`src/rtl/shift_result_stage_pkg.sv`:
```
// Shared definitions for the shifter result stage: default widths, shift
// opcode encodings and the skid-buffer occupancy states.
package shift_result_stage_pkg;

    localparam int SHIFT_DATA_W = 32;
    localparam int SHIFT_TAG_W  = 5;

    localparam logic SHIFT_OP_SLL = 1'b0;
    localparam logic SHIFT_OP_SRA = 1'b1;

    typedef enum logic [1:0] {
        ST_EMPTY = 2'd0,
        ST_ONE   = 2'd1,
        ST_FULL  = 2'd2
    } skidState_e;

endpackage

```
`src/rtl/shift_result_stage_skid_buffer.sv`:
```
// Generic two-entry skid buffer. The main register is always the head of
// the queue; the skid register only holds a second entry when the head is
// stalled. in_ready depends only on registered occupancy, so back-pressure
// from out_ready never reaches in_ready combinationally.
module shift_skid_buffer
    import shift_result_stage_pkg::*;
#(
    parameter int PAYLOAD_W = 40
) (
    input  logic                 clock,
    input  logic                 reset_n,
    input  logic                 flush,
    input  logic                 in_valid,
    output logic                 in_ready,
    input  logic [PAYLOAD_W-1:0] in_data,
    output logic                 out_valid,
    input  logic                 out_ready,
    output logic [PAYLOAD_W-1:0] out_data
);

    skidState_e           state_q, state_d;
    logic [PAYLOAD_W-1:0] mainData_q, mainData_d;
    logic [PAYLOAD_W-1:0] skidData_q, skidData_d;
    logic                 accept;
    logic                 deliver;
    logic                 loadIn;

    assign in_ready  = reset_n && (state_q != ST_FULL);
    assign out_valid = (state_q != ST_EMPTY);
    assign out_data  = mainData_q;
    assign accept    = in_valid && in_ready;
    assign deliver   = out_valid && out_ready;
    assign loadIn    = accept && !flush;

    // Next occupancy and register loads; a flush empties the buffer and
    // drops any entry offered on the same cycle.
    always_comb begin
        state_d    = state_q;
        mainData_d = mainData_q;
        skidData_d = skidData_q;
        unique case (state_q)
            ST_EMPTY: begin
                if (loadIn) begin
                    mainData_d = in_data;
                    state_d    = ST_ONE;
                end
            end
            ST_ONE: begin
                if (loadIn && deliver) begin
                    mainData_d = in_data;
                end else if (loadIn) begin
                    skidData_d = in_data;
                    state_d    = ST_FULL;
                end else if (deliver) begin
                    state_d    = ST_EMPTY;
                end
            end
            ST_FULL: begin
                if (deliver) begin
                    mainData_d = skidData_q;
                    state_d    = ST_ONE;
                end
            end
            default: begin
                state_d = ST_EMPTY;
            end
        endcase
        if (flush) begin
            state_d = ST_EMPTY;
        end
    end

    // Occupancy and payload registers with synchronous active-low reset.
    always_ff @(posedge clock) begin
        if (!reset_n) begin
            state_q    <= ST_EMPTY;
            mainData_q <= '0;
            skidData_q <= '0;
        end else begin
            state_q    <= state_d;
            mainData_q <= mainData_d;
            skidData_q <= skidData_d;
        end
    end

endmodule

```
`src/rtl/shift_result_stage.sv`:
```
// Registered output stage behind the shifter. Captures result, destination
// tag, opcode and zero/sign flags into a skid buffer, decodes the writeback
// enable ($r0 is never written) and counts back-pressure cycles.
module shift_result_stage
    import shift_result_stage_pkg::*;
#(
    parameter int DATA_W = SHIFT_DATA_W,
    parameter int TAG_W  = SHIFT_TAG_W,
    parameter int CNT_W  = 16
) (
    input  logic              clock,
    input  logic              reset_n,
    input  logic              flush,
    input  logic              in_valid,
    output logic              in_ready,
    input  logic [DATA_W-1:0] in_result,
    input  logic [TAG_W-1:0]  in_rd,
    input  logic              in_op,
    output logic              out_valid,
    input  logic              out_ready,
    output logic [DATA_W-1:0] out_result,
    output logic [TAG_W-1:0]  out_rd,
    output logic              out_op,
    output logic              out_we,
    output logic              out_is_zero,
    output logic              out_is_neg,
    output logic [CNT_W-1:0]  stall_count
);

    localparam int PAYLOAD_W = DATA_W + TAG_W + 3;

    logic [PAYLOAD_W-1:0] inPayload;
    logic [PAYLOAD_W-1:0] outPayload;
    logic                 inIsZero;
    logic                 inIsNeg;
    logic [CNT_W-1:0]     stallCount_q, stallCount_d;

    // Flags are derived once at capture and travel with the entry.
    assign inIsZero  = (in_result == '0);
    assign inIsNeg   = in_result[DATA_W-1];
    assign inPayload = {in_op, in_rd, inIsNeg, inIsZero, in_result};

    shift_skid_buffer #(
        .PAYLOAD_W (PAYLOAD_W)
    ) u_skid (
        .clock     (clock),
        .reset_n   (reset_n),
        .flush     (flush),
        .in_valid  (in_valid),
        .in_ready  (in_ready),
        .in_data   (inPayload),
        .out_valid (out_valid),
        .out_ready (out_ready),
        .out_data  (outPayload)
    );

    assign out_result  = outPayload[DATA_W-1:0];
    assign out_is_zero = outPayload[DATA_W];
    assign out_is_neg  = outPayload[DATA_W+1];
    assign out_rd      = outPayload[DATA_W+2 +: TAG_W];
    assign out_op      = outPayload[PAYLOAD_W-1];
    assign out_we      = out_valid && (out_rd != '0);
    assign stall_count = stallCount_q;

    // Saturating increment whenever the head is held by writeback.
    always_comb begin
        stallCount_d = stallCount_q;
        if (out_valid && !out_ready && (stallCount_q != {CNT_W{1'b1}})) begin
            stallCount_d = stallCount_q + 1'b1;
        end
    end

    // Stall counter is cleared by reset only; flush leaves it alone.
    always_ff @(posedge clock) begin
        if (!reset_n) begin
            stallCount_q <= '0;
        end else begin
            stallCount_q <= stallCount_d;
        end
    end

endmodule
```
`config.mk`:
```
export PLATFORM = asap7
export DESIGN_NAME = shift_result_stage
export DESIGN_NICKNAME = d
export VERILOG_FILES = /design/src/rtl/shift_result_stage_pkg.sv /design/src/rtl/shift_result_stage_skid_buffer.sv /design/src/rtl/shift_result_stage.sv
export SDC_FILE = /design/constraint.sdc
export NUM_CORES = 1
export LEC_CHECK = 0
export BUFFER_PORTS_ARGS = -buffer_cell BUFx3_ASAP7_75t_R
export CORE_UTILIZATION = 40
export CORNER = TC
export CTS_CLUSTER_SIZE = 14
export DETAILED_ROUTE_END_ITERATION = 8
export GPL_TIMING_DRIVEN = 0
export PLACE_DENSITY = 0.73
export SKIP_LAST_GASP = 1
export SYNTH_ARGS = -nofsm -noshare
export SYNTH_HDL_FRONTEND = slang
export SYNTH_HIERARCHICAL = 1
export SYNTH_MINIMUM_KEEP_SIZE = 0
export SYNTH_SLANG_ARGS = --single-unit
export TNS_END_PERCENT = 1
```
`constraint.sdc`:
```
# times in ps, capacitances in fF
create_clock -name clock -period 250 [get_ports clock]
set_input_delay 25 -clock clock [delete_from_list [all_inputs] [get_ports clock]]
set_output_delay 25 -clock clock [all_outputs]
set_load 10 [all_outputs]
```
`asap7_excerpts/config.mk`:
```
# Some lines of asap7/config.mk
# The design's config.mk overrides what is set with ?=.
export DONT_USE_CELLS          = *x1p*_ASAP7* *xp*_ASAP7*
export DONT_USE_CELLS          += SDF* ICG*
export MIN_ROUTING_LAYER       ?= M2
export MIN_CLK_ROUTING_LAYER   ?= M4
export MAX_ROUTING_LAYER       ?= M7
```
`asap7_excerpts/tech.lef`:
```
# Some lines of asap7/lef/asap7_tech_1x_201209.lef
LAYER M1
  TYPE ROUTING ;
  DIRECTION VERTICAL ;
  PITCH 0.036 ;
  WIDTH 0.018 ;
END M1
LAYER M2
  TYPE ROUTING ;
  DIRECTION HORIZONTAL ;
  WIDTH 0.018 ;
  PITCH 0.045 0.036 ;
END M2
LAYER M3
  TYPE ROUTING ;
  DIRECTION VERTICAL ;
  PITCH 0.036 ;
  WIDTH 0.018 ;
END M3
LAYER M4
  TYPE ROUTING ;
  DIRECTION HORIZONTAL ;
  PITCH 0.048 ;
  WIDTH 0.024 ;
END M4
LAYER M5
  TYPE ROUTING ;
  DIRECTION VERTICAL ;
  PITCH 0.048 ;
  WIDTH 0.024 ;
END M5
LAYER M6
  TYPE ROUTING ;
  DIRECTION HORIZONTAL ;
  PITCH 0.064 ;
  WIDTH 0.032 ;
END M6
LAYER M7
  TYPE ROUTING ;
  DIRECTION VERTICAL ;
  PITCH 0.064 ;
  WIDTH 0.032 ;
  TYPE ROUTING ;
  DIRECTION VERTICAL ;
END M7
# Some lines of asap7/lef/asap7sc7p5t_28_R_1x_220121a.lef
SITE asap7sc7p5t
  CLASS CORE ;
  SIZE 0.054 BY 0.270 ;
END asap7sc7p5t
```
`asap7_excerpts/setRC.tcl`:
```
# Some lines of asap7/setRC.tcl
# Resistance in kohm and capacitance in fF, per um of wire. Final timing uses extracted values instead.
set_layer_rc -layer M2 -resistance 4.62311E-02 -capacitance 1.84542E-01
set_layer_rc -layer M3 -resistance 3.63251E-02 -capacitance 1.53955E-01
set_layer_rc -layer M4 -resistance 2.03083E-02 -capacitance 1.89434E-01
set_layer_rc -layer M5 -resistance 1.93005E-02 -capacitance 1.71593E-01
set_layer_rc -layer M6 -resistance 1.18619E-02 -capacitance 1.76146E-01
set_layer_rc -layer M7 -resistance 1.25311E-02 -capacitance 1.47030E-01
set_wire_rc -signal -resistance 3.23151E-02 -capacitance 1.73323E-01
set_wire_rc -clock -resistance 5.13971E-02 -capacitance 1.44549E-01
```
`asap7_excerpts/cells.lib`:
```
/* Excerpt of the cell library that the flow read, with its values unchanged. Cells: for some kinds
   of gate, the type with the most total area after synthesis of run 1. Some cells of the worst
   setup path after synthesis of run 1 are included. Some of that path's arcs have their delay
   table, in full. Of an arc's conditions, only those that set its delay on the path are kept.
   Further tables are examples, with their first few index points only. Units and nominal
   conditions, the same in each file, are given once. Everything else is left out. */
/* asap7/lib/NLDM/asap7sc7p5t_AO_RVT_TT_nldm_211120.lib.gz */
library (asap7sc7p5t_AO_RVT_TT_nldm_211120) {
  delay_model : table_lookup;
  capacitive_load_unit (1,ff);
  leakage_power_unit : "1pW";
  time_unit : "1ps";
  voltage_unit : "1V";
  nom_temperature : 25;
  nom_voltage : 0.7;
  operating_conditions (PVT_0P7V_25C) {
    process : 1;
    temperature : 25;
    voltage : 0.7;
  }
  lu_table_template (delay_template_7x7_x1) {
    variable_1 : input_net_transition;
    variable_2 : total_output_net_capacitance;
  }
  cell (AO21x1_ASAP7_75t_R) {
    area : 0.08748;
    leakage_power () {
      value : 121.333;
    }
    pin (Y) {
      direction : output;
      function : "(A1 * A2) + (B)";
    }
    pin (A1) {
      direction : input;
      capacitance : 0.556025;
      rise_capacitance : 0.556025;
      fall_capacitance : 0.547479;
    }
    pin (A2) {
      direction : input;
      capacitance : 0.57002;
      rise_capacitance : 0.57002;
      fall_capacitance : 0.56961;
    }
    pin (B) {
      direction : input;
      capacitance : 0.570737;
      rise_capacitance : 0.56451;
      fall_capacitance : 0.570737;
    }
  }
  cell (AOI221x1_ASAP7_75t_R) {
    area : 0.20412;
    pin (Y) {
      direction : output;
      function : "(!A1 * !B1 * !C) + (!A1 * !B2 * !C) + (!A2 * !B1 * !C) + (!A2 * !B2 * !C)";
      timing () {
        related_pin : "B1";
        timing_sense : negative_unate;
        timing_type : combinational;
        when : "(A1 * !A2 * B2 * !C)";
        cell_rise (delay_template_7x7_x1) {
          index_1 ("5, 10, 20, 40, 80, 160, 320");
          index_2 ("0.72, 1.44, 2.88, 5.76, 11.52, 23.04, 46.08");
          values ( \
            "13.1439, 17.3886, 25.7706, 42.4369, 75.6997, 142.181, 275.154", \
            "14.4422, 18.7248, 27.1468, 43.8217, 77.0849, 143.577, 276.554", \
            "16.8971, 21.2242, 29.6659, 46.4419, 79.7317, 146.247, 279.185", \
            "20.335, 25.5913, 34.7657, 51.5779, 84.9519, 151.461, 284.418", \
            "25.2162, 31.8179, 42.8867, 61.5111, 95.2678, 161.487, 294.938", \
            "31.1511, 39.8179, 54.1288, 77.3205, 115.116, 181.748, 314.451", \
            "37.993, 49.6024, 68.7499, 98.7858, 145.576, 222.551, 356.684" \
          );
        }
      }
    }
    pin (A1) {
      direction : input;
      capacitance : 0.882277;
      rise_capacitance : 0.86557;
      fall_capacitance : 0.882277;
    }
    pin (A2) {
      direction : input;
      capacitance : 0.835462;
      rise_capacitance : 0.826787;
      fall_capacitance : 0.835462;
    }
    pin (B1) {
      direction : input;
      capacitance : 0.88196;
      rise_capacitance : 0.869518;
      fall_capacitance : 0.88196;
    }
    pin (B2) {
      direction : input;
      capacitance : 0.841105;
      rise_capacitance : 0.8349;
      fall_capacitance : 0.841105;
    }
    pin (C) {
      direction : input;
      capacitance : 0.869254;
      rise_capacitance : 0.869254;
      fall_capacitance : 0.868518;
    }
  }
}
/* asap7/lib/NLDM/asap7sc7p5t_INVBUF_RVT_TT_nldm_220122.lib.gz */
library (asap7sc7p5t_INVBUF_RVT_TT_nldm_211120) {
  lu_table_template (delay_template_7x7_x1) {
    variable_1 : input_net_transition;
    variable_2 : total_output_net_capacitance;
  }
  cell (BUFx6f_ASAP7_75t_R) {
    area : 0.1458;
    pin (Y) {
      direction : output;
      function : "A";
      timing () {
        related_pin : "A";
        timing_sense : positive_unate;
        timing_type : combinational;
        cell_fall (delay_template_7x7_x1) {
          index_1 ("5, 10, 20, 40, 80, 160, 320");
          index_2 ("2.88, 5.76, 11.52, 23.04, 46.08, 92.16, 184.32");
          values ( \
            "15.8558, 18.1043, 21.8641, 28.5753, 41.4033, 66.7055, 117.228", \
            "17.6858, 19.9362, 23.7036, 30.4251, 43.2495, 68.5685, 119.083", \
            "21.2604, 23.4789, 27.2467, 33.9522, 46.7578, 72.028, 122.543", \
            "27.2737, 29.6023, 33.501, 40.2615, 53.0502, 78.4474, 128.971", \
            "35.5785, 38.1133, 42.1747, 49.1103, 61.9839, 87.2891, 137.748", \
            "46.8189, 49.6562, 54.0969, 61.3466, 74.2953, 99.6163, 150.213", \
            "62.2754, 65.5446, 70.569, 78.3292, 91.6669, 116.761, 167" \
          );
        }
      }
    }
    pin (A) {
      direction : input;
      capacitance : 1.20287;
      rise_capacitance : 1.20169;
      fall_capacitance : 1.20287;
    }
  }
}
/* asap7/lib/NLDM/asap7sc7p5t_OA_RVT_TT_nldm_211120.lib.gz */
library (asap7sc7p5t_OA_RVT_TT_nldm_211120) {
  cell (OA211x2_ASAP7_75t_R) {
    area : 0.11664;
    leakage_power () {
      value : 158.446;
    }
    pin (Y) {
      direction : output;
      function : "(A1 * B * C) + (A2 * B * C)";
    }
    pin (A1) {
      direction : input;
      capacitance : 0.488092;
      rise_capacitance : 0.483123;
      fall_capacitance : 0.488092;
    }
    pin (A2) {
      direction : input;
      capacitance : 0.516908;
      rise_capacitance : 0.516651;
      fall_capacitance : 0.516908;
    }
    pin (B) {
      direction : input;
      capacitance : 0.393812;
      rise_capacitance : 0.393812;
      fall_capacitance : 0.387549;
    }
    pin (C) {
      direction : input;
      capacitance : 0.404454;
      rise_capacitance : 0.404454;
      fall_capacitance : 0.395856;
    }
  }
}
/* asap7/lib/NLDM/asap7sc7p5t_SEQ_RVT_TT_nldm_220123.lib */
library (asap7sc7p5t_SEQ_RVT_TT_nldm_220123) {
  lu_table_template (delay_template_7x7) {
    variable_1 : input_net_transition;
    variable_2 : total_output_net_capacitance;
  }
  power_lut_template (passive_power_template_7x1) {
    variable_1 : input_transition_time;
  }
  cell (DFFHQNx1_ASAP7_75t_R) {
    area : 0.2916;
    leakage_power () {
      value : 229.737;
    }
    pin (QN) {
      direction : output;
      function : "IQN";
      timing () {
        related_pin : "CLK";
        timing_sense : non_unate;
        timing_type : rising_edge;
        cell_fall (delay_template_7x7) {
          index_1 ("5, 10, 20, 40, 80, 160, 320");
          index_2 ("0.72, 1.44, 2.88, 5.76, 11.52, 23.04, 46.08");
          values ( \
            "45.3965, 50.6291, 58.9449, 71.3712, 92.0028, 130.155, 205.035", \
            "47.1353, 52.3665, 60.6831, 73.1098, 93.7363, 131.906, 206.78", \
            "50.4067, 55.6394, 63.9543, 76.3841, 97.0178, 135.181, 210.049", \
            "56.0443, 61.2689, 69.5821, 82.014, 102.663, 140.816, 215.688", \
            "63.7522, 69.0054, 77.3232, 89.7627, 110.403, 148.556, 223.446", \
            "74.2208, 79.4393, 87.7537, 100.194, 120.85, 159.017, 233.905", \
            "88.24, 93.4425, 101.744, 114.199, 134.848, 173.039, 247.907" \
          );
        }
      }
    }
    pin (CLK) {
      direction : input;
      capacitance : 0.474736;
      rise_capacitance : 0.474467;
      fall_capacitance : 0.474736;
      internal_power () {
        when : "(!D * !QN)";
        fall_power (passive_power_template_7x1) {
          index_1 ("5, 10");
          values ( \
            "0.573837, 0.570405" \
          );
        }
      }
    }
    pin (D) {
      direction : input;
      capacitance : 0.558822;
      rise_capacitance : 0.558822;
      fall_capacitance : 0.555706;
    }
    ff (IQN,IQNN) {
      clocked_on : "CLK";
      next_state : "!D";
    }
  }
}
```
Word level (Yosys, flattened, before mapping)
Index checks and enable logic that the tools add are counted.
Word-level totals
  register bits after elaboration: 98
  input port bits: 43
  output and inout port bits: 59
  logic and storage cells: 45
Operators by class
  add/sub/neg operators: 1
  eq/ne operators: 9
  multiplexer cells: 10
  bitwise operators: 2
  reduce and logical (&&, ||, !) cells: 19
Operator list (number)
  40-bit 2-to-1 mux: 3
  40-bit one-hot mux with 3 select lines: 1
  32-bit logical NOT: 1
  16-bit by 1-bit adder with 16-bit output (second input constant): 1
  16-bit != test (second input constant): 1
  2-bit 2-to-1 mux: 5
  1-bit logical AND: 8
  4-bit AND reduction: 2
  2-bit by 1-bit != test with 1-bit output (second input constant): 3
  2-bit one-hot mux with 3 select lines: 1
  5-bit nonzero test: 1
  2-bit != test (second input constant): 2
  3-bit by 1-bit != test with 1-bit output (second input constant): 1
  3-bit AND reduction: 1
  3-bit nonzero test: 1
  2-bit by 1-bit == test with 1-bit output (second input constant): 1
  2-bit == test (second input constant): 1
  1-bit logical NOT: 2
  2-bit logical NOT: 1
  1-bit inverter: 2
  2-bit nonzero test: 1
  2-bit OR reduction: 1

Logic depth before layout (Yosys ltp)
Gate-level depths: netlist of run 1.
  depth in word-level cells: 7
  mapped depth: 7
  mapped depth without buffers: 7

Cells and area by module
The synthesis of run 1 kept the hierarchy.
By module, submodules not included
  shift_skid_buffer: times used 1, cells each 471, area an instance 57.824 um2, seq. area each 23.911 um2
  shift_result_stage: times used 1, cells each 113, area an instance 13.909 um2, seq. area each 4.666 um2

Least setup slack after synthesis of run 1
Ideal clock, no wire load.
  kind: reg2reg
  from: register u_skid.state_q[0]
  to: register stallCount_q[10], in the netlist stall_count[10]
  library setup time: 21.4 ps
  arrival time: 318.6 ps
  required time: 228.6 ps
  slack: -90.1 ps
  cell stages (with the launch flop): 8
  buffers on the path: 2
  clock period less this slack: 340.1 ps
  path through: DFFHQNx1 -> BUFx6f -> BUFx2 -> NAND2x1 -> INVx1 -> OR3x1 -> OR4x1 -> AOI221x1
Between the ends
  cells in the longest elaborated chain, start to end: 3
Ends and longest elaborated chain
  start: declaration: line shift_result_stage_skid_buffer.sv:21  | skidState_e state_q, state_d;
  start signal: assignment: line shift_result_stage_skid_buffer.sv:80  | state_q <= state_d;
  2-bit nonzero test: line shift_result_stage_skid_buffer.sv:29  | assign out_valid = (state_q != ST_EMPTY);
  named net out_valid: line shift_result_stage.sv:19  | output logic out_valid,
  1-bit logical AND (2 in series): line shift_result_stage.sv:68  | if (out_valid && !out_ready && (stallCount_q != {CNT_W{1'b1}})) begin
  end signal: assignment: line shift_result_stage.sv:78  | stallCount_q <= stallCount_d;
  end: declaration: line shift_result_stage.sv:36  | logic [CNT_W-1:0] stallCount_q, stallCount_d;
The timed path passes the listed nets, and every way through them passes these cells.
A chain may end at the register's enable or synchronous reset.

Final worst setup path of run 1
  from: register u_skid.state_q[0]
  to: output port out_we
Between the ends
  cells in the longest elaborated chain, start to end: 2
Ends and longest elaborated chain
  2-bit nonzero test: line shift_result_stage_skid_buffer.sv:29
  1-bit logical AND: line shift_result_stage.sv:62  | assign out_we = out_valid && (out_rd != '0);
  end: declaration: line shift_result_stage.sv:24  | output logic out_we,
Every way passes these cells.

Cells and area after synthesis of run 1, for the excerpt's cell types
Cells by type
  DFFHQNx1: number 98, area 28.577 um2
  OA211x2: number 87, area 10.148 um2
  AO21x1: number 88, area 7.698 um2
  BUFx6f: number 4, area 0.583 um2
  AOI221x1: number 1, area 0.204 um2
  types not in the excerpt (24): number 306, area 24.524 um2
  total: number 584, area 71.734 um2

Worst setup path after synthesis of run 1, arc by arc
Ideal clock, no wire load.
Launch
  kind: reg2reg
  launch clock arrival: 0.0 ps
Arcs
  DFFHQNx1: pins CLK to QN, edges rise to fall, slew at the input 0.0 ps, fanout 1, output load 1.20 fF, cell delay 47.2 ps
  BUFx6f: pins A to Y, edges fall to fall, slew at the input 22.9 ps, fanout 10, output load 6.98 fF, cell delay 25.2 ps
  BUFx2: pins A to Y, edges fall to fall, slew at the input 12.9 ps, fanout 10, output load 5.92 fF, cell delay 29.8 ps
  NAND2x1: pins B to Y, edges fall to rise, slew at the input 24.2 ps, fanout 8, output load 13.75 fF, cell delay 67.4 ps
  INVx1: pins A to Y, edges rise to fall, slew at the input 127.5 ps, fanout 6, output load 3.26 fF, cell delay 42.1 ps
  OR3x1: pins A to Y, edges fall to fall, slew at the input 48.7 ps, fanout 5, output load 3.72 fF, cell delay 49.6 ps
  OR4x1: pins D to Y, edges fall to fall, slew at the input 32.1 ps, fanout 1, output load 0.88 fF, cell delay 42.5 ps
  AOI221x1: pins B1 to Y, edges fall to rise, slew at the input 15.5 ps, fanout 1, output load 0.56 fF, cell delay 14.8 ps
End of the path
  arrival time: 318.6 ps
  required time: 228.6 ps
  slack: -90.1 ps

==> reports/metrics.yaml, run 1 <==
outcome: "complete, but fails checks"
violations: "setup timing"
stdcell_count: 850
clkLatencyLatePin_ps: 67
place_congestion: 0.566
worstHoldStart: "reset_n"
dp_hpwl_um: 1230
layout_common_cells: "124 x BUFx3, 102 x INVx1, 98 x DFFHQNx1"
period_share_pct: 108
wl_um: 1720
hold_slack_ps: 0.717
slowest_delay_ps: 60
num_antenna_cells: 0
swShare_pct: 25.9
syn_inst: 584
layout_setup_ws_ps: -19.0
worst_r2r_path_depth: 7
area_growth_pct: 25.2
power.internal_mw: 0.674
numPortBuffers: 101
path_buf_inv: 3
ff2ff_setup_slack_ps: -19
cpMaxStageDelayCell: "DFFHQNx1"
vias: 6140
finalMaxSlewViolations: 0
clock_sinks: 98
hp-class: "input pin to flop"
final_common_cell: "BUFx3"
synth_area_leader_cell: "DFFHQNx1"
drive_gt1_share_pct: 43.0
drt_iter0_drc: 195
dpl_cell_area_um2: 83.7
synth_area_leaders: "DFFHQNx1 40%, OA211x2 14%, AO21x1 11%"
syn_area_um2: 71.7
tritoncts: "done"
fp.dieW_um: 15.4
power_mw: 0.909
reg2reg_from: "u_skid/state_q[0]"
cp-start-kind: "flop"
final_util_pct: 50.9
clockRootBuffer: "BUFx4"
pwr-share-comb_pct: 16.6
final_area_um2: 89.8
cts_max_level: 3
crit_family: "buffers and inverters"
slew_headroom_pct: 82.3
power_density_mw_per_mm2: 10100
grt_pass1_vias: 5745
syn_nets: 627
ant_nets: 0
avgSynthCellArea_um2: 0.123
cts_buffers: 9
worstSetupPathType: "flop to output port"
crit_chain: "BUFx6f -> BUFx12f -> NAND2x2 -> OA21x2 -> BUFx6f"
period_minus_slack_ps: 269
whs_endpoint: "stall_count[15]"
rsz0062_at_grt: "true"
synth_top_area_share_pct: 39.8
worstReg2RegEnd: "u_skid/skidData_q[36]"
setup_violations: 97
cts_buffer_depth: 2
max_freq_mhz: 3720
yosysSeqAreaShare_pct: 39.8
ioPinCount: 102
core_area_um2: 176
min_delay_path_depth: 3
worstMarginPinSlew_ps: 56.6
via_per_inst: 7.22
grt_pass1_wl_um: 2740
fill_cells: 909
wl_per_cell_um: 2.03
cp_max_fo: 5
fp.dieArea_um2: 237
synth_cell_types: 29
first_pass_iters: 4
arrival_ps: 244
drt_drc_violations_left: 0
cap_violations: 0
synth_warnings: 33
clk_pin_slew_ps: 27
num_rows: 49
p_switching_mw: 0.235
dp.cells: 783
grt_start_max_net_pins: 15
grt-ovfl-total: 0
clkPwrFrac_pct: 30.9
synth_ff_type: "DFFHQNx1"
async_reset_ff_share_pct: 0
p_leak_nw: 94.7
die_h_um: 15.4
multi_input_area_um2: 33.7
track_usage_pct: 8.65
fin_skew_ps: 5.48
regArea_um2: 28.6
required_ps: 225
cp-end-kind: "output port"
start_util_pct: 40.7
ys_seq_elements: 98
crit_top_cell: "BUFx6f"
nets: 792
hold_violations: 0
p_seq_share_pct: 52.4
max-vdd-ir-drop_uv: 3950
[cells in the mapped netlist (6+ instances only)]
library cell	instances
OR5x1	10
NAND2x1	46
OAI21x1	7
DFFHQNx1	98
BUFx2	30
AO21x1	88
AND2x2	6
AND4x1	43
OR4x1	15
BUFx3	13
OA211x2	87
INVx1	104
[what timing repair did]
action / 4_1_cts / 5_1_grt
pin swaps: 4 / 0
gates resized for setup: 10 / 0
gates cloned: 1 / 0
setup endpoints to repair: 97 / 100
hold buffers: 40 / 0
setup buffers: 12 / 0
endpoints found under the hold margin: 41 / 0
[sequential cells by signal, summed over array words and instances, names as in the netlist]
register / cells
u_skid/state_q: 2
u_skid/skidData_q: 40
stall_count: 16
u_skid/out_data: 40
[layer usage]
metal / routed length, um / global-route usage, % / share of wire [%]
M3: 836 / 17.1 / 48
M6: 0 / 0 / 0
M2: 656 / 19.5 / 38
M7: 0 / 0 / 0
M5: 61 / 2.90 / 3.5
M4: 170 / 2.69 / 9.9
[worst max-delay path by stage]
stage,depth (start not counted),startpoint,endpoint,slack [ps]
after floorplan,7,u_skid/state_q[0],stall_count[10],-27
after global placement,5,u_skid/state_q[1],u_skid/out_data[2],-35
after detailed placement,5,u_skid/state_q[1],u_skid/out_data[2],-35
after CTS,5,u_skid/state_q[0],out_we,-19
after global routing,5,u_skid/state_q[0],out_we,-28
final,5,u_skid/state_q[0],out_we,-19
[tightest hold or removal path: stages]
cell and delay [ps]:
BUFx3 24, INVx1 20, AOI21x1 12
[power by group through the flow]
stage / clock [mW] / combinational, mW / sequential, mW
after floorplan: 0 / 0.0949 / 0.497
after global placement: 0 / 0.136 / 0.497
after detailed placement: 0 / 0.137 / 0.497
after global routing: 0.296 / 0.156 / 0.477
after CTS: 0.284 / 0.151 / 0.477
final: 0.281 / 0.151 / 0.477
[area by class of cell]
| cell class | count | share of cell area, % |
|---|---|---|
| clock inverter | 1 | 0.0812 |
| multi-input combinational | 330 | 37.5 |
| timing repair buffer | 154 | 14.5 |
| buffer | 52 | 5.94 |
| inverter | 104 | 5.12 |
| clock buffer | 13 | 1.90 |
| tap | 98 | 3.18 |
| sequential | 98 | 31.8 |
[stage by stage]
stage / setup TNS [ps] / worst slack (ps)
2_1_floorplan: -491 / -27.1
3_3_place_gp: -2069 / -34.9
3_5_place_dp: -2162 / -35.1
4_1_cts: -1072 / -18.8
5_1_grt: -1906 / -27.8
6_report: -1248 / -19.0
[kinds of logic (layout without fill, tap and decap cells)]
group                  after synthesis  after routing  share of synthesized area [%]
AO/OA/AOI/OAI                      188            188                           27.3
buffers and inverters              156            324                           13.4
flip-flops                          98             98                           39.8
AND/OR/NAND/NOR                    142            142                           19.5
Power figures use the tool's default switching activity.
==> run 2: changes to the inputs <==
--- a/config.mk
+++ b/config.mk
@@ -5,6 +5,7 @@
 export SDC_FILE = /design/constraint.sdc
 export NUM_CORES = 1
 export LEC_CHECK = 0
+export ABC_AREA = 1
 export BUFFER_PORTS_ARGS = -buffer_cell BUFx3_ASAP7_75t_R
 export CORE_UTILIZATION = 40
 export CORNER = TC
==> reports/metrics.yaml, run 2 <==
outcome: "complete, but fails checks"
violations: "setup timing"
cts_buffer_depth: 2
synth_area_leaders: "DFFHQNx1 35%, OAI21x1 25%, AOI21x1 14%"
max_freq_mhz: 3840
num_antenna_cells: 0
yosysSeqAreaShare_pct: 35.2
worstMarginPinSlew_ps: 69.6
synth_cell_types: 27
synth_ff_type: "DFFHQNx1"
ioPinCount: 102
cp-end-kind: "output port"
dpl_cell_area_um2: 93.2
clock_sinks: 98
place_ws_ps: -16.0
avgSynthCellArea_um2: 0.131
crit_chain: "INVx2 -> OR4x1 -> OA21x2 -> BUFx6f"
grt_pass1_vias: 5780
hold_slack_ps: 5.63
setup_violations: 10
hp-class: "input pin to flop"
ys_seq_elements: 98
grt_start_max_net_pins: 17
syn_nets: 662
die_h_um: 16.2
place_congestion: 0.559
rsz0062_at_grt: "true"
path_buf_inv: 2
final_area_um2: 102
drt_drc_violations_left: 0
layout_setup_ws_ps: -10.4
area_growth_pct: 26.1
numPortBuffers: 101
yosysMostFrequentCell: "OAI21x1"
ant_nets: 0
start_util_pct: 40.7
first_pass_iters: 3
clkLatencyLatePin_ps: 67
cts_buffers: 9
syn_area_um2: 81.2
cap_violations: 0
via_per_inst: 6.39
synth_top_area_share_pct: 35.2
period_share_pct: 104
core_area_um2: 199
slowest_delay_ps: 58
finalMaxSlewViolations: 0
max-vdd-ir-drop_uv: 3290
wl_um: 1660
syn_inst: 619
ys_top_cells_by_count: "172 x OAI21x1, 98 x DFFHQNx1, 97 x AOI21x1"
track_usage_pct: 7.87
drt_iter0_drc: 99
vias: 5940
power_mw: 0.973
power_density_mw_per_mm2: 9510
worstSetupPathType: "flop to output port"
clockRootBuffer: "BUFx4"
synth_area_leader_cell: "DFFHQNx1"
tritoncts: "done"
synth_warnings: 33
cpMaxStageDelayCell: "DFFHQNx1"
grt_pass1_wl_um: 2740
fp.dieW_um: 16.2
clk_pin_slew_ps: 29
wl_per_cell_um: 1.78
hold_violations: 0
required_ps: 225
grt-ovfl-total: 0
cts_max_level: 3
tns_ps: -33.6
async_reset_ff_share_pct: 0
nets: 863
p_leak_nw: 96.2
cp_max_fo: 3
fin_skew_ps: 5.40
fp.dieArea_um2: 264
fill_cells: 978
num_rows: 52
drive_gt1_share_pct: 35.0
crit_family: "flip-flops"
arrival_ps: 235
dp_hpwl_um: 1290
layout_common_cells: "172 x OAI21x1, 122 x BUFx3, 97 x AOI21x1, 97 x DFFHQNx1, 95 x BUFx2"
cp-start-kind: "flop"
final_common_cell: "OAI21x1"
slew_headroom_pct: 78.2
period_minus_slack_ps: 260
-- run 2: cell count changes after synthesis, sizes merged, moves of 15 or more --
cell   delta
AOI21    +95
AO21     -84
OA211    -87
AND4     -43
NOR2     +32
OAI21   +165
INV      -32
NAND2    +15
-- run 2: cell families after synthesis --
logic type             after synthesis  synth area share (%)
flip-flops                          98                  35.2
AND/OR/NAND/NOR                    125                  15.2
buffers and inverters              117                  9.73
AO/OA/AOI/OAI                      279                  39.8
-- run 2: area by class of cell --
type | instances | area (um2) | area share [%]
inverter | 72 | 3.50 | 3.42
tap | 104 | 3.03 | 2.96
sequential | 98 | 28.6 | 27.9
timing repair buffer | 190 | 15.5 | 15.2
clock buffer | 13 | 1.98 | 1.94
clock inverter | 3 | 0.292 | 0.285
multi-input combinational | 404 | 44.9 | 43.9
buffer | 45 | 4.51 | 4.40
-- run 2: stage by stage --
stage / cells / utilization [%]
after detailed placement: 824 / 46.8
after CTS: 922 / 50.9
final: 929 / 51.3
after global routing: 929 / 51.3
after global placement: 824 / 46.8
after floorplan: 619 / -
-- run 2: worst paths after layout --
check | cells past startpoint | to | start | slack (ps)
max | 4 | out_we | u_skid/out_data[34] | -10
min | 4 | u_skid/state_q[1] | out_ready | 6
max reg2reg | 9 | stall_count[13] | u_skid/state_q[1] | -5
min reg2reg | 1 | u_skid/skidData_q[22] | u_skid/skidData_q[22] | 55
-- run 2: timing repair --
| item | in CTS | in global routing |
|---|---|---|
| setup buffers | 3 | 7 |
| resized for setup | 3 | 5 |
| setup endpoints to repair | 13 | 33 |
| hold buffers | 79 | 0 |
| hold endpoints to repair | 80 | 0 |
| pin swaps | 0 | 1 |
-- run 2: worst register-to-register path, stage delays in order (launching register included) --
cell and delay (ps):
DFFHQNx1 53, BUFx3 30, NAND2x2 23, INVx2 13
NOR2x2 23, INVx2 16, AOI21x1 29, BUFx3 29
OAI21x1 11, AOI21x1 16
-- run 2: routing by layer --
layer  wire length, um  global-route usage, %
M2                 640                   17.0
M3                 841                   16.3
M4                 125                   2.55
M5                  48                   2.17
M6                   0                      0
M7                   0                      0
-- run 2: report_power, final --
group	internal (mW)	total (mW)	switching (mW)
clock network	0.163	0.326	0.163
registers	0.470	0.473	0.00245
logic	0.0686	0.175	0.107
total	0.701	0.973	0.272
==> run 3: changes to the inputs <==
--- a/config.mk
+++ b/config.mk
@@ -6,13 +6,14 @@
 export NUM_CORES = 1
 export LEC_CHECK = 0
 export ABC_AREA = 1
-export BUFFER_PORTS_ARGS = -buffer_cell BUFx3_ASAP7_75t_R
+export BUFFER_PORTS_ARGS = -buffer_cell BUFx2_ASAP7_75t_R
 export CORE_UTILIZATION = 40
 export CORNER = TC
 export CTS_CLUSTER_SIZE = 14
 export DETAILED_ROUTE_END_ITERATION = 8
 export GPL_TIMING_DRIVEN = 0
 export PLACE_DENSITY = 0.73
+export REMOVE_ABC_BUFFERS = 1
 export SKIP_LAST_GASP = 1
 export SYNTH_ARGS = -nofsm -noshare
 export SYNTH_HDL_FRONTEND = slang
==> reports/metrics.yaml, run 3 (synthesized netlist as in run 2, its figures left out) <==
tns_ps: -542
clkPwrFrac_pct: 32.5
num_rows: 52
core_area_um2: 199
ff2ff_setup_slack_ps: -16
place_congestion: 0.556
track_usage_pct: 7.91
reg2reg_from: "u_skid/state_q[0]"
p_seq_share_pct: 49.2
cp-end-kind: "flop"
grt-ovfl-total: 0
swShare_pct: 30.6
tritoncts: "done"
m4_usage_pct: 2.96
top_usage_layer: "M2"
cap_violations: 0
layout_setup_ws_ps: -16.3
max_freq_mhz: 3750
cp_max_fo: 41
fp.dieArea_um2: 264
via_per_inst: 6.46
stdcell_count: 921
rsz0062_at_grt: "true"
die_h_um: 16.2
worst_r2r_path_depth: 6
required_ps: 303
drive_gt1_share_pct: 34.5
dp.cells: 797
first_pass_iters: 4
cts_buffers: 9
worstReg2RegEnd: "u_skid/out_data[19]"
cp-start-kind: "flop"
cts_max_level: 3
path_buf_inv: 2
ant_nets: 0
max-vdd-ir-drop_uv: 4390
drt_iter0_drc: 59
m2_usage_pct: 17.8
fill_cells: 1009
period_share_pct: 107
crit_chain: "BUFx6f -> BUFx3 -> NOR3x1 -> AND2x6 -> OAI21x1 -> AOI21x1"
grt_pass1_wl_um: 2730
worstMarginPinSlew_ps: 97.6
cp-startpoint: "u_skid/state_q[0]"
hold_violations: 0
dr_wl_m3_um: 822
slew_headroom_pct: 69.5
clockRootBuffer: "BUFx4"
clock_sinks: 98
gr-usage-m3_pct: 15.8
layout_common_cells: "178 x BUFx2, 172 x OAI21x1, 97 x AOI21x1"
pwr-share-comb_pct: 18.4
crit_cells: 6
slowest_delay_ps: 73
dpl_cell_area_um2: 91.9
wl_um: 1700
wl_m4_um: 142
dp_hpwl_um: 1160
cpMaxStageDelayCell: "DFFHQNx2"
cts_buffer_depth: 2
num_antenna_cells: 0
violations: "setup timing"
finalMaxSlewViolations: 0
hp-class: "input pin to flop"
clkLatencyLatePin_ps: 68
grt_start_max_net_pins: 44
fp.dieW_um: 16.2
vias: 5951
crit_end: "u_skid/out_data[19]"
power_density_mw_per_mm2: 9240
ioPinCount: 102
wl_m2_um: 686
numPortBuffers: 101
power.internal_mw: 0.667
clk_pin_slew_ps: 32
wl_per_cell_um: 1.84
setup_violations: 62
final_common_cell: "BUFx2"
period_minus_slack_ps: 266
crit_family: "simple AND/OR/NAND/NOR gates"
drt_drc_violations_left: 0
nets: 855
grt_pass1_vias: 5717
outcome: "complete, but fails checks"
arrival_ps: 319
worstSetupPathType: "flop to flop"
start_util_pct: 40.7
p_switching_mw: 0.294
p_leak_nw: 101
power_mw: 0.961
final_area_um2: 104
area_growth_pct: 28.1
fin_skew_ps: 5.86
run 3: changes by cell type in the layout (fill, tap and decap cells not counted), moves of 6 or more:
cell | before | now
BUFx10 | 0 | 9
BUFx4f | 13 | 1
BUFx16f | 0 | 6
BUFx2 | 95 | 178
BUFx3 | 122 | 22
run 3: worst min path at each step:
stage | startpoint | to | slack (ps) | cells past startpoint
global route | in_rd[3] | u_skid/skidData_q[37] | 8 | 5
global placement | in_rd[1] | u_skid/skidData_q[35] | 54 | 3
finish | out_ready | u_skid/state_q[1] | 10 | 4
detailed placement | in_rd[1] | u_skid/skidData_q[35] | 54 | 3
CTS | out_ready | u_skid/state_q[1] | 6 | 4
floorplan | reset_n | stall_count[13] | 25 | 2
run 3: stage by stage:
stage / worst slack [ps] / utilization, % / hold WS, ps
floorplan: -176 / - / 25.5
global placement: -372 / 43.7 / 54.0
detailed placement: -109 / 46.1 / 53.9
CTS: -12.2 / 51.2 / 6.34
global route: -19.9 / 52.2 / 8.11
finish: -16.3 / 52.2 / 9.84
run 3: what timing repair did:
| action | 4_1_cts | 5_1_grt |
|---|---|---|
| setup buffers | 16 | 8 |
| hold buffers | 80 | 0 |
| hold endpoints to repair | 82 | 0 |
| setup endpoints to repair | 97 | 90 |
| gates resized for setup | 15 | 8 |
| cloned | 0 | 4 |
| pin swaps | 4 | 4 |
run 3: final cells by class:
| cell class | instances | area (um2) | share of cell area, % |
|---|---|---|---|
| multi-input combinational | 404 | 44.9 | 43.2 |
| sequential | 98 | 28.6 | 27.5 |
| timing repair buffer | 226 | 21.0 | 20.2 |
| inverter | 72 | 3.81 | 3.66 |
| tap | 104 | 3.03 | 2.92 |
| clock buffer | 11 | 1.47 | 1.42 |
| clock inverter | 5 | 0.977 | 0.939 |
| timing repair inverter | 1 | 0.117 | 0.112 |
run 3: power by group through the flow:
| stage | clock network, mW | registers (mW) | logic (mW) |
|---|---|---|---|
| after floorplan | 0 | 0.493 | 0.0958 |
| after global placement | 0 | 0.493 | 0.145 |
| after detailed placement | 0 | 0.494 | 0.149 |
| after CTS | 0.317 | 0.473 | 0.174 |
| after global routing | 0.330 | 0.473 | 0.185 |
| final | 0.312 | 0.472 | 0.177 |
run 3: routing by layer:
layer / share of wire, % / vias up
M2: 40 / 3214
M4: 8.4 / 52
M6: 0 / 0
M1: - / 2442
M7: 0 / -
M3: 48 / 243
M5: 2.7 / 0
run 3: worst register-to-register path, delay by kind of cell (launching register included):
| family | cells | stage delay [ps] |
|---|---|---|
| AO/OA/AOI/OAI | 2 | 52 |
| buffers and inverters | 2 | 50 |
| flip-flops | 1 | 73 |
| AND/OR/NAND/NOR | 2 | 78 |
